`config.mk`:
```
export PLATFORM = asap7
export DESIGN_NAME = tristate_bus_reader
export DESIGN_NICKNAME = d
export VERILOG_FILES = /design/src/rtl/tristate_bus_reader.sv
export SDC_FILE = /design/constraint.sdc
export NUM_CORES = 1
export LEC_CHECK = 0
export BUFFER_PORTS_ARGS = -buffer_cell BUFx4_ASAP7_75t_R
export CORE_MARGIN = 1
export CORE_UTILIZATION = 50
export CORNER = BC
export CTS_BUF_LIST = BUFx16f_ASAP7_75t_R
export DETAILED_ROUTE_END_ITERATION = 10
export GPL_TIMING_DRIVEN = 0
export PLACE_DENSITY_LB_ADDON = 0.15
export SLEW_MARGIN = 10
export SYNTH_ARGS = -nofsm -noshare
export SYNTH_HDL_FRONTEND = slang
export SYNTH_SLANG_ARGS = --single-unit
```
`constraint.sdc`:
```
# times in ps, capacitances in fF
create_clock -name Clock -period 210 [get_ports Clock]
set_input_delay 10.5 -clock Clock [delete_from_list [all_inputs] [get_ports Clock]]
set_output_delay 10.5 -clock Clock [all_outputs]
set_load 2 [all_outputs]
```
`src/rtl/tristate_bus_reader.sv`:
```
// rtl/tristate_bus_reader.sv - sequential chip-select read master for a shared tri-state bus
//
// Scans a contiguous, wrapping range of slave indices [first..last]. For each
// slave one cs line is driven low, the bus is given SettleCycles ticks to settle,
// then it is captured and emitted with its index and a one-cycle valid strobe.
//
// Optional feature macro: TRISTATE_BUS_TURNAROUND_EN
//   defined   : one all-deselected tick (TURN) between consecutive slaves
//   undefined : selections hand over back-to-back on a single edge
//
// Ports:
//   Clock  in   system clock, rising edge
//   Reset  in   asynchronous, active-high reset
//   Tick   in   advance enable for FSM, settle counter and capture
//   start  in   scan request, sampled in IDLE on ticking edges
//   first  in   first slave index, latched at start
//   last   in   last slave index, latched at start
//   bus    in   shared tri-state data bus
//   cs     out  per-slave select, 0 = drive, at most one bit low
//   data   out  last captured word
//   idx    out  slave index of data
//   valid  out  one-Clock pulse, new data/idx
//   done   out  one-Clock pulse with the final valid of a scan
//   err    out  one-Clock pulse, start rejected (index out of range)
//   busy   out  high while a scan is in progress

module tristate_bus_reader #(
    parameter int NrOfBits     = 8,
    parameter int NrOfSlaves   = 4,
    parameter int IdxBits      = 2,
    parameter int SettleCycles = 1
) (
    input  logic                  Clock,
    input  logic                  Reset,
    input  logic                  Tick,
    input  logic                  start,
    input  logic [IdxBits-1:0]    first,
    input  logic [IdxBits-1:0]    last,
    input  logic [NrOfBits-1:0]   bus,
    output logic [NrOfSlaves-1:0] cs,
    output logic [NrOfBits-1:0]   data,
    output logic [IdxBits-1:0]    idx,
    output logic                  valid,
    output logic                  done,
    output logic                  err,
    output logic                  busy
);

    localparam int                 MaxIdxInt = NrOfSlaves - 1;
    localparam logic [IdxBits-1:0] MAX_IDX   = MaxIdxInt[IdxBits-1:0];
    localparam logic [IdxBits:0]   NSLV      = NrOfSlaves[IdxBits:0];
    localparam logic [3:0]         SETTLE    = SettleCycles[3:0];

    typedef enum logic [1:0] {
        S_IDLE,
`ifdef TRISTATE_BUS_TURNAROUND_EN
        S_TURN,
`endif
        S_SEL
    } state_t;

    state_t                  state_q;
    logic [IdxBits-1:0]      cur_q;
    logic [IdxBits-1:0]      end_q;
    logic [3:0]              cnt_q;
    logic [NrOfSlaves-1:0]   cs_q;
    logic [NrOfBits-1:0]     data_q;
    logic [IdxBits-1:0]      idx_q;
    logic                    valid_q;
    logic                    done_q;
    logic                    err_q;
    logic                    busy_q;

    logic [IdxBits-1:0]      cur_d;
    logic [3:0]              cnt_d;
    logic                    range_ok;

    // Active-low one-hot select for a single slave.
    function automatic logic [NrOfSlaves-1:0] sel_mask(input logic [IdxBits-1:0] i);
        return ~({{(NrOfSlaves-1){1'b0}}, 1'b1} << i);
    endfunction

    assign cur_d    = (cur_q == MAX_IDX) ? '0 : cur_q + 1'b1;
    assign cnt_d    = cnt_q + 4'd1;
    assign range_ok = ({1'b0, first} < NSLV) && ({1'b0, last} < NSLV);

    always_ff @(posedge Clock or posedge Reset) begin
        if (Reset) begin
            state_q <= S_IDLE;
            cur_q   <= '0;
            end_q   <= '0;
            cnt_q   <= '0;
            cs_q    <= '1;
            data_q  <= '0;
            idx_q   <= '0;
            valid_q <= 1'b0;
            done_q  <= 1'b0;
            err_q   <= 1'b0;
            busy_q  <= 1'b0;
        end else begin
            // Strobes are one Clock wide regardless of Tick.
            valid_q <= 1'b0;
            done_q  <= 1'b0;
            err_q   <= 1'b0;
            if (Tick) begin
                case (state_q)
                    S_IDLE: begin
                        if (start) begin
                            if (range_ok) begin
                                cur_q   <= first;
                                end_q   <= last;
                                cnt_q   <= '0;
                                cs_q    <= sel_mask(first);
                                busy_q  <= 1'b1;
                                state_q <= S_SEL;
                            end else begin
                                err_q <= 1'b1;
                            end
                        end
                    end
                    S_SEL: begin
                        cnt_q <= cnt_d;
                        if (cnt_d == SETTLE) begin
                            // Capture and release happen on the same edge.
                            data_q  <= bus;
                            idx_q   <= cur_q;
                            valid_q <= 1'b1;
                            if (cur_q == end_q) begin
                                done_q  <= 1'b1;
                                busy_q  <= 1'b0;
                                cs_q    <= '1;
                                state_q <= S_IDLE;
                            end else begin
                                cur_q <= cur_d;
                                cnt_q <= '0;
`ifdef TRISTATE_BUS_TURNAROUND_EN
                                cs_q    <= '1;
                                state_q <= S_TURN;
`else
                                // Direct handover: old bit rises, new bit falls on one edge.
                                cs_q <= sel_mask(cur_d);
`endif
                            end
                        end
                    end
`ifdef TRISTATE_BUS_TURNAROUND_EN
                    S_TURN: begin
                        cs_q    <= sel_mask(cur_q);
                        state_q <= S_SEL;
                    end
`endif
                    default: begin
                        cs_q    <= '1;
                        busy_q  <= 1'b0;
                        state_q <= S_IDLE;
                    end
                endcase
            end
        end
    end

    assign cs    = cs_q;
    assign data  = data_q;
    assign idx   = idx_q;
    assign valid = valid_q;
    assign done  = done_q;
    assign err   = err_q;
    assign busy  = busy_q;

endmodule

```
After elaboration in Yosys (flattened, before gate mapping)
Index checks and enable logic that the tools add are counted.

word-level totals
  register bits = 27
  output and inout bits = 18
  input port bits = 16
  logic and storage cells = 60

operators by class
  mux-type cells = 28
  shifts and indexed selects = 2
  eq/ne operators = 8
  bitwise gates (word level) = 2
  reduce and logical (&&, ||, !) cells = 8
  $add $sub $neg = 2

operators by type and width
  operator                                          count
  two-way mux 4 bit                                 6
  case mux 4 bit (2 select lines)                   2
  two-way mux 2 bit                                 7
  AND reduction 3 bit                               4
  two-way mux 1 bit                                 10
  != test 2 bit (second input constant)             4
  inverter 4 bit                                    2
  case mux 2 bit (2 select lines)                   2
  left shift 1 x 2 -> 4 bit (first input constant)  2
  AND reduction 5 bit                               1
  adder 4 x 1 -> 4 bit (second input constant)      1
  == test 4 x 1 -> 1 bit (second input constant)    1
  AND reduction 4 bit                               1
  adder 2 x 1 -> 2 bit (second input constant)      1
  == test 2 x 1 -> 1 bit (second input constant)    1
  == test 2 bit                                     1
  == test 2 bit (second input constant)             1
  zero test 2 bit                                   1
  case mux 1 bit (2 select lines)                   1
  nonzero test 2 bit                                1

Longest topological paths before layout
Gate-level depths: netlist of the first run.

  depth in word-level cells = 7
  mapped depth = 6
  gate-level depth less buffers = 5

Worst setup path before layout of the first run
No wires, ideal clock.

  kind = register to register
  from = reg cnt_q[0]
  to = reg data_q[5] (netlist: data[5])
  stages on the path, launching flop included = 6
  buffers on the path = 1
  arrival time = 151.3 ps
  slack = 44.0 ps
  clock period less this slack = 166.0 ps
  setup time = 14.6 ps
  data required time = 195.4 ps
  cells stage by stage = DFFASRHQNx1 > AND4x2 > NAND3x2 > BUFx6f > NAND2x1 > OA21x2

between the ends
  longest elaborated chain between the ends = 3

RTL lines
  element                               RTL line  RTL
  start: declaration                    65        logic [3:0] cnt_q;
  start signal: assignment              122       cnt_q <= cnt_d;
  adder 4 x 1 -> 4 bit                  84        assign cnt_d = cnt_q + 4'd1;
  == test 4 x 1 -> 1 bit                123       if (cnt_d == SETTLE) begin
  AND reduction 3 bit (no source line)  -
  end signal: assignment                125       data_q <= bus;
  end: declaration                      67        logic [NrOfBits-1:0] data_q;

No other way between the ends.
A chain may end at the register's enable or synchronous reset.

Worst setup path after layout of the first run
Ends and elaborated chain as after synthesis.

==> metrics.yaml, run 1 <==
status: "complete, no violations"
final_cell_mix: "BUFx4 (31), INVx1 (28), DFFASRHQNx1 (25), TIEHIx1 (25), OA21x2 (15)"
wl_per_cell_um: 1.44
worstReg2RegEnd: "data[5]"
power_uw: 935
synth_top_area_cell: "DFFASRHQNx1"
crit_path_start_kind: "register"
powerDensity_mw_per_mm2: 34600
drive_above_1_share: 0.386
crit_type: "register to register"
synth.area.top_cells: "DFFASRHQNx1 (47%), OA21x2 (7.5%), INVx1 (6.0%), NAND2x1 (5.2%), AO21x1 (4.7%)"
synth_ff_type: "DFFASRHQNx1"
synth_top_cell_area_share: 0.465
cts_made_buffers: 3
m4_length_um: 25
drc: 0
drv_cap: 0
die_area_um2: 70.3
switching_share: 0.302
power_leakage_nw: 15.7
hp-start: "last[0]"
synth_warnings: 1
avgViaCountPerCell: 5.75
route.m3.wl_um: 184
ys_ff_latch: 25
cp-end-kind: "register"
setup_viol_count_final: 0
tns_ps: 0
core-area_um2: 39.2
grt_overflow: 0
ys_seq_area_frac: 0.465
cts.sinks: 25
final_nets: 219
syn_inst: 143
cts_root_buffer: "BUFx16f"
drtIter0Drc: 42
ios: 34
via_count: 1427
whs_path_depth: 2
p_int_uw: 652
period_minus_slack_ps: 182
die_w_um: 8.38
ir_worst_vdd_uv: 11000
hold_viol: 0
p_comb_frac: 0.422
fin_skew_ps: 2.37
place_hpwl_um: 280
synthArstFlopShare: 1.00
syn-mean-instance-area_um2: 0.142
cp.arrival_ps: 197
cts_setup_buffers: 0
finalCritPeriodShare: 0.867
grt_max_degree: 26
cts-htree-levels: 1
clk_latency_ps: 30
switching_power_uw: 282
required_ps: 225
tightestPinTransition_ps: 160
r2r_cells: 5
fmax_mhz: 5490
clockPowerShare: 0.215
synth.cell_area_um2: 20.4
final_common_cell: "BUFx4"
cts_tree: "built"
slew_headroom: 0.501
start_util: 0.519
dr.pass1.iters: 2
wl_m2_um: 121
ys_types: 34
grt_pass1_vias: 1401
grt_pass1_wl_um: 602
final_max_slew_viol_count: 0
postCtsResizedCells: 0
die_height_um: 8.38
row_count: 23
postCtsHoldBufs: 0
rsz0062_at_grt: "false"
seqPwrFrac: 0.363
antenna_cells: 0
grtUsageTotal: 0.0669
ant_nets: 0
clkTransAtPathRegs_ps: 11
place.gp.congestion: 0.480
wirelength_um: 356
area_growth_syn_to_layout_pct: 32.4
timing.reg2reg.setup_slack_ps: 28
critical_path_peak_fanout: 10
hold_class: "primary input to register"
hold_path_end: "end_q[0]"
io_buffers: 31
cts.path.max_buffers: 2
r2r-start: "cnt_q[0]"
[cells in the mapped netlist, types with 2 or more instances]
| cell type | instances |
|---|---|
| NAND2x1 | 12 |
| DFFASRHQNx1 | 25 |
| NOR3x1 | 2 |
| AND4x2 | 2 |
| XOR2x2 | 2 |
| OR3x1 | 2 |
| NOR2x1 | 2 |
| AO32x1 | 3 |
| AOI21x1 | 2 |
| OA21x2 | 15 |
| OA211x2 | 5 |
| AO21x1 | 11 |
| OAI21x1 | 5 |
| INVx1 | 28 |
| BUFx6f | 5 |
| AND4x1 | 3 |
| AND2x2 | 2 |
[power by group through the flow]
| stage | Sequential, mW | Clock, mW | Combinational (mW) |
|---|---|---|---|
| after detailed placement | 0.342 | 0 | 0.396 |
| after floorplan | 0.335 | 0 | 0.281 |
| final | 0.339 | 0.201 | 0.394 |
| after CTS | 0.339 | 0.204 | 0.397 |
| after global routing | 0.343 | 0.209 | 0.413 |
| after global placement | 0.339 | 0 | 0.390 |
[per-layer routing]
layer	track usage	share of wire
M2	0.136	0.34
M3	0.143	0.52
M4	0.0216	0.070
M5	0.0271	0.067
M6	0	0
M7	0	0
[layout make-up]
| class | instances | area, µm² |
|---|---|---|
| Sequential cell | 25 | 9.48 |
| Buffer | 9 | 1.18 |
| Multi-Input combinational cell | 77 | 8.22 |
| Fill cell | 202 | 12.3 |
| Tap cell | 46 | 1.34 |
| Timing Repair Buffer | 31 | 3.16 |
| Tie cell | 26 | 1.14 |
| Clock inverter | 1 | 0.0875 |
| Clock buffer | 3 | 0.962 |
| Inverter | 30 | 1.40 |
[sequential cells by signal, indices dropped and copies added (netlist names)]
signal / flops
busy: 1
valid: 1
data: 8
cs: 4
cnt_q: 4
idx: 2
cur_q: 2
end_q: 2
done: 1
[cell families after synthesis]
group,count (synthesis),share of synthesized area
AOI/OAI and AO/OA,43,0.220
buffers and inverters,39,0.127
and+or+nand+nor,31,0.160
DFF,25,0.465
xor gates and xnor gates,3,0.0243
other,2,0.00429
[worst max-delay path, cell delays in order (launching register included)]
cell and delay, ps:
DFFASRHQNx1 57, AND4x2 38, NAND3x2 19, BUFx6f 22, NAND2x1 9, OA21x2 17
[how the worst max path moves through the flow]
stage               to  depth (start not counted)  slack [ps]     start
3_5_place_dp   data[5]                          5          34  cnt_q[0]
6_report       data[5]                          5          28  cnt_q[0]
5_1_grt        data[5]                          5          24  cnt_q[0]
2_1_floorplan  data[5]                          5          44  cnt_q[0]
4_1_cts        data[5]                          5          32  cnt_q[0]
3_3_place_gp   data[5]                          5          35  cnt_q[0]
[stage by stage]
step | cells | worst slack [ps] | util | hold slack [ps] | instance area [µm²]
2_1_floorplan | 167 | 44.0 | - | 15.4 | 21.4
3_3_place_gp | 244 | 35.3 | 0.661 | 32.3 | 25.9
3_5_place_dp | 244 | 33.7 | 0.661 | 32.5 | 25.9
4_1_cts | 248 | 32.0 | 0.687 | 1.28 | 27.0
5_1_grt | 248 | 24.1 | 0.687 | 0.0857 | 27.0
6_report | 248 | 28.0 | 0.687 | 0.312 | 27.0
Note: power is estimated with default switching activity, not from simulation.
==> run 2: changes to the inputs <==
--- a/config.mk
+++ b/config.mk
@@ -5,6 +5,7 @@
 export SDC_FILE = /design/constraint.sdc
 export NUM_CORES = 1
 export LEC_CHECK = 0
+export ABC_AREA = 1
 export BUFFER_PORTS_ARGS = -buffer_cell BUFx4_ASAP7_75t_R
 export CORE_MARGIN = 1
 export CORE_UTILIZATION = 50
@@ -12,6 +13,7 @@
 export CTS_BUF_LIST = BUFx16f_ASAP7_75t_R
 export DETAILED_ROUTE_END_ITERATION = 10
 export GPL_TIMING_DRIVEN = 0
+export HOLD_SLACK_MARGIN = 3.0
 export PLACE_DENSITY_LB_ADDON = 0.15
 export SLEW_MARGIN = 10
 export SYNTH_ARGS = -nofsm -noshare
==> metrics.yaml, run 2 <==
required_ps: 226  # about the same
die_area_um2: 69.9  # -0.50%
drc: 0  # unchanged
final_nets: 231  # +5.5%
antenna_cells: 0  # unchanged
finalCritPeriodShare: 0.828  # -0.0392
grt_overflow: 0  # unchanged
routed.top_layer: "M5"
route.m3.wl_um: 172  # -6.5%
synth_warnings: 1  # unchanged
dpl-instance-area_um2: 25.9  # -0.11%
start_util: 0.516  # -0.00334
cp-end-kind: "register"
final_cell_mix: "BUFx4 (32), INVx1 (27), DFFASRHQNx1 (25), TIEHIx1 (25), NAND2x1 (20)"
synthTopCellsByCount: "INVx1 (27), DFFASRHQNx1 (25), NAND2x1 (20), AO21x1 (18), AND3x1 (14)"
die_height_um: 8.36  # -0.25%
powerDensity_mw_per_mm2: 44400  # +28%
crit_type: "register to register"
wirelength_um: 345  # -3.1%
ys_ff_latch: 25  # unchanged
final_common_cell: "BUFx4"
ir_worst_vdd_uv: 13200  # +20%
grt_pass1_vias: 1432  # +2.2%
synth.most_common_cell: "INVx1"
synth.area.top_cells: "DFFASRHQNx1 (47%), NAND2x1 (8.6%), AO21x1 (7.8%), OAI21x1 (6.9%), AND3x1 (6.1%)"
hold_viol: 0  # unchanged
fin_skew_ps: 1.65  # -0.715 ps
drive_above_1_share: 0.266  # -0.120
ys_seq_area_frac: 0.468  # +0.00302
clkTransAtPathRegs_ps: 9  # -2 ps
place_hpwl_um: 274  # -2.2%
area_growth_syn_to_layout_pct: 33.9
design_area_um2: 27.1  # +0.43%
cts_setup_buffers: 0  # unchanged
avgViaCountPerCell: 5.50  # -4.3%
clk_latency_ps: 29  # about the same
synth_top_area_cell: "DFFASRHQNx1"
synth.cell_area_um2: 20.2  # -0.64%
setup_slack_ps: 36.2  # +8.23 ps
cts-htree-levels: 1  # unchanged
row_count: 23  # unchanged
core-area_um2: 39.2  # unchanged
synth_top_cell_area_share: 0.468  # +0.00302
pre_cts_ws_ps: 37.2  # +3.47 ps
critical_path_peak_fanout: 10  # unchanged
fmax_mhz: 5750  # +4.7%
ant_nets: 0  # unchanged
io_buffers: 32  # +3.2%
m4_length_um: 23  # -8.0%
via_count: 1431  # +0.28%
tns_ps: 0  # unchanged
wl_per_cell_um: 1.33  # -7.6%
syn_inst: 152  # +6.3%
cp.arrival_ps: 189  # -8 ps
syn-mean-instance-area_um2: 0.133  # -6.5%
ys_types: 22  # -35%
period_minus_slack_ps: 174  # -8.23 ps
grt_max_degree: 26  # unchanged
setup_viol_count_final: 0  # unchanged
status: "complete, no violations"
drtIter0Drc: 37  # -12%
cts_root_buffer: "BUFx16f"
drv_cap: 0  # unchanged
dr.pass1.iters: 2  # unchanged
power_leakage_nw: 13.5  # -14%
ios: 34  # unchanged
cts_tree: "built"
largest_register_ffs: 8  # unchanged
cts.path.max_buffers: 2  # unchanged
slew_headroom: 0.498  # -0.00240
rsz0062_at_grt: "false"
timing.reg2reg.setup_slack_ps: 36  # +8 ps
tightestPinTransition_ps: 160  # +0.766 ps
place.gp.congestion: 0.463  # -3.6%
wl_m2_um: 122  # +0.83%
crit_path_start_kind: "register"
die_w_um: 8.36  # -0.25%
final_max_slew_viol_count: 0  # unchanged
synthArstFlopShare: 1.00  # unchanged
cts.sinks: 25  # unchanged
cts_made_buffers: 3  # unchanged
grtUsageTotal: 0.0657  # -0.00117
synth_ff_type: "DFFASRHQNx1"
grt_pass1_wl_um: 586  # -2.7%
hold_class: "primary input to register"
## run 2: path summary, 6_finish.rpt
kind                       cells past startpoint  startpoint       to
setup / recovery                               5    cnt_q[0]  data[0]
hold / removal                                 3      bus[6]  data[6]
setup reg to reg                               5    cnt_q[0]  data[0]
hold reg to reg                                2     data[3]  data[3]
max in group asynchronous                      2       Reset    cs[1]
min in group asynchronous                      2       Reset    valid
## run 2: layout make-up
| cell class | instances | area [µm²] |
|---|---|---|
| clock buffer | 3 | 0.962 |
| clock inverter | 1 | 0.0875 |
| fill | 224 | 12.1 |
| tie | 26 | 1.14 |
| inverter | 30 | 1.52 |
| timing repair buffer | 34 | 3.41 |
| sequential | 25 | 9.48 |
| tap | 46 | 1.34 |
| buffer | 7 | 0.612 |
| multi-input combinational | 88 | 8.54 |
## run 2: power by group
| part | internal, mW | switching [mW] | total [mW] | leakage [nW] |
|---|---|---|---|---|
| Clock | 0.134 | 0.0686 | 0.202 | 1.04 |
| Combinational | 0.302 | 0.376 | 0.677 | 9.62 |
| Sequential | 0.288 | 0.0346 | 0.323 | 2.82 |
| Total | 0.724 | 0.479 | 1.20 | 13.5 |
## run 2: critical path: stages (launching register included)
cell	delay, ps
DFFASRHQNx1	51
NAND2x1	24
NOR2x1	16
NAND2x1	20
BUFx2	29
AO21x1	18
## run 2: cell families (layout without fill, tap and decap cells)
kind of cell           count (synthesis)  count (layout)  share of synthesized area
flip-flops                            25              25                      0.468
AO/OA/AOI/OAI                         31              31                      0.154
AND/OR/NAND/NOR                       55              55                      0.252
buffers and inverters                 37              75                      0.105
other                                  2              26                    0.00432
XOR/XNOR                               2               2                     0.0159
## run 2: metal layers
metal | GRT usage | vias to the layer above
M3 | 0.137 | 72
M2 | 0.136 | 766
M7 | 0 | -
M4 | 0.0200 | 28
M5 | 0.0286 | 0
M6 | 0 | 0
M1 | - | 565
## run 2: through the flow
stage / std cells / total power, mW / hold WS, ps / util
finish: 260 / 1.20 / 9.29 / 0.690
global route: 260 / 1.25 / 8.60 / 0.690
CTS: 260 / 1.21 / 8.83 / 0.690
detailed placement: 254 / 1.01 / 31.1 / 0.660
global placement: 254 / 0.996 / 30.9 / 0.660
floorplan: 176 / 0.847 / 13.4 / -
## run 2: repair_timing
action	in CTS	in global routing
endpoints found under the setup margin	0	0
hold endpoints to repair	2	0
hold buffers	2	0
resized for setup	0	0
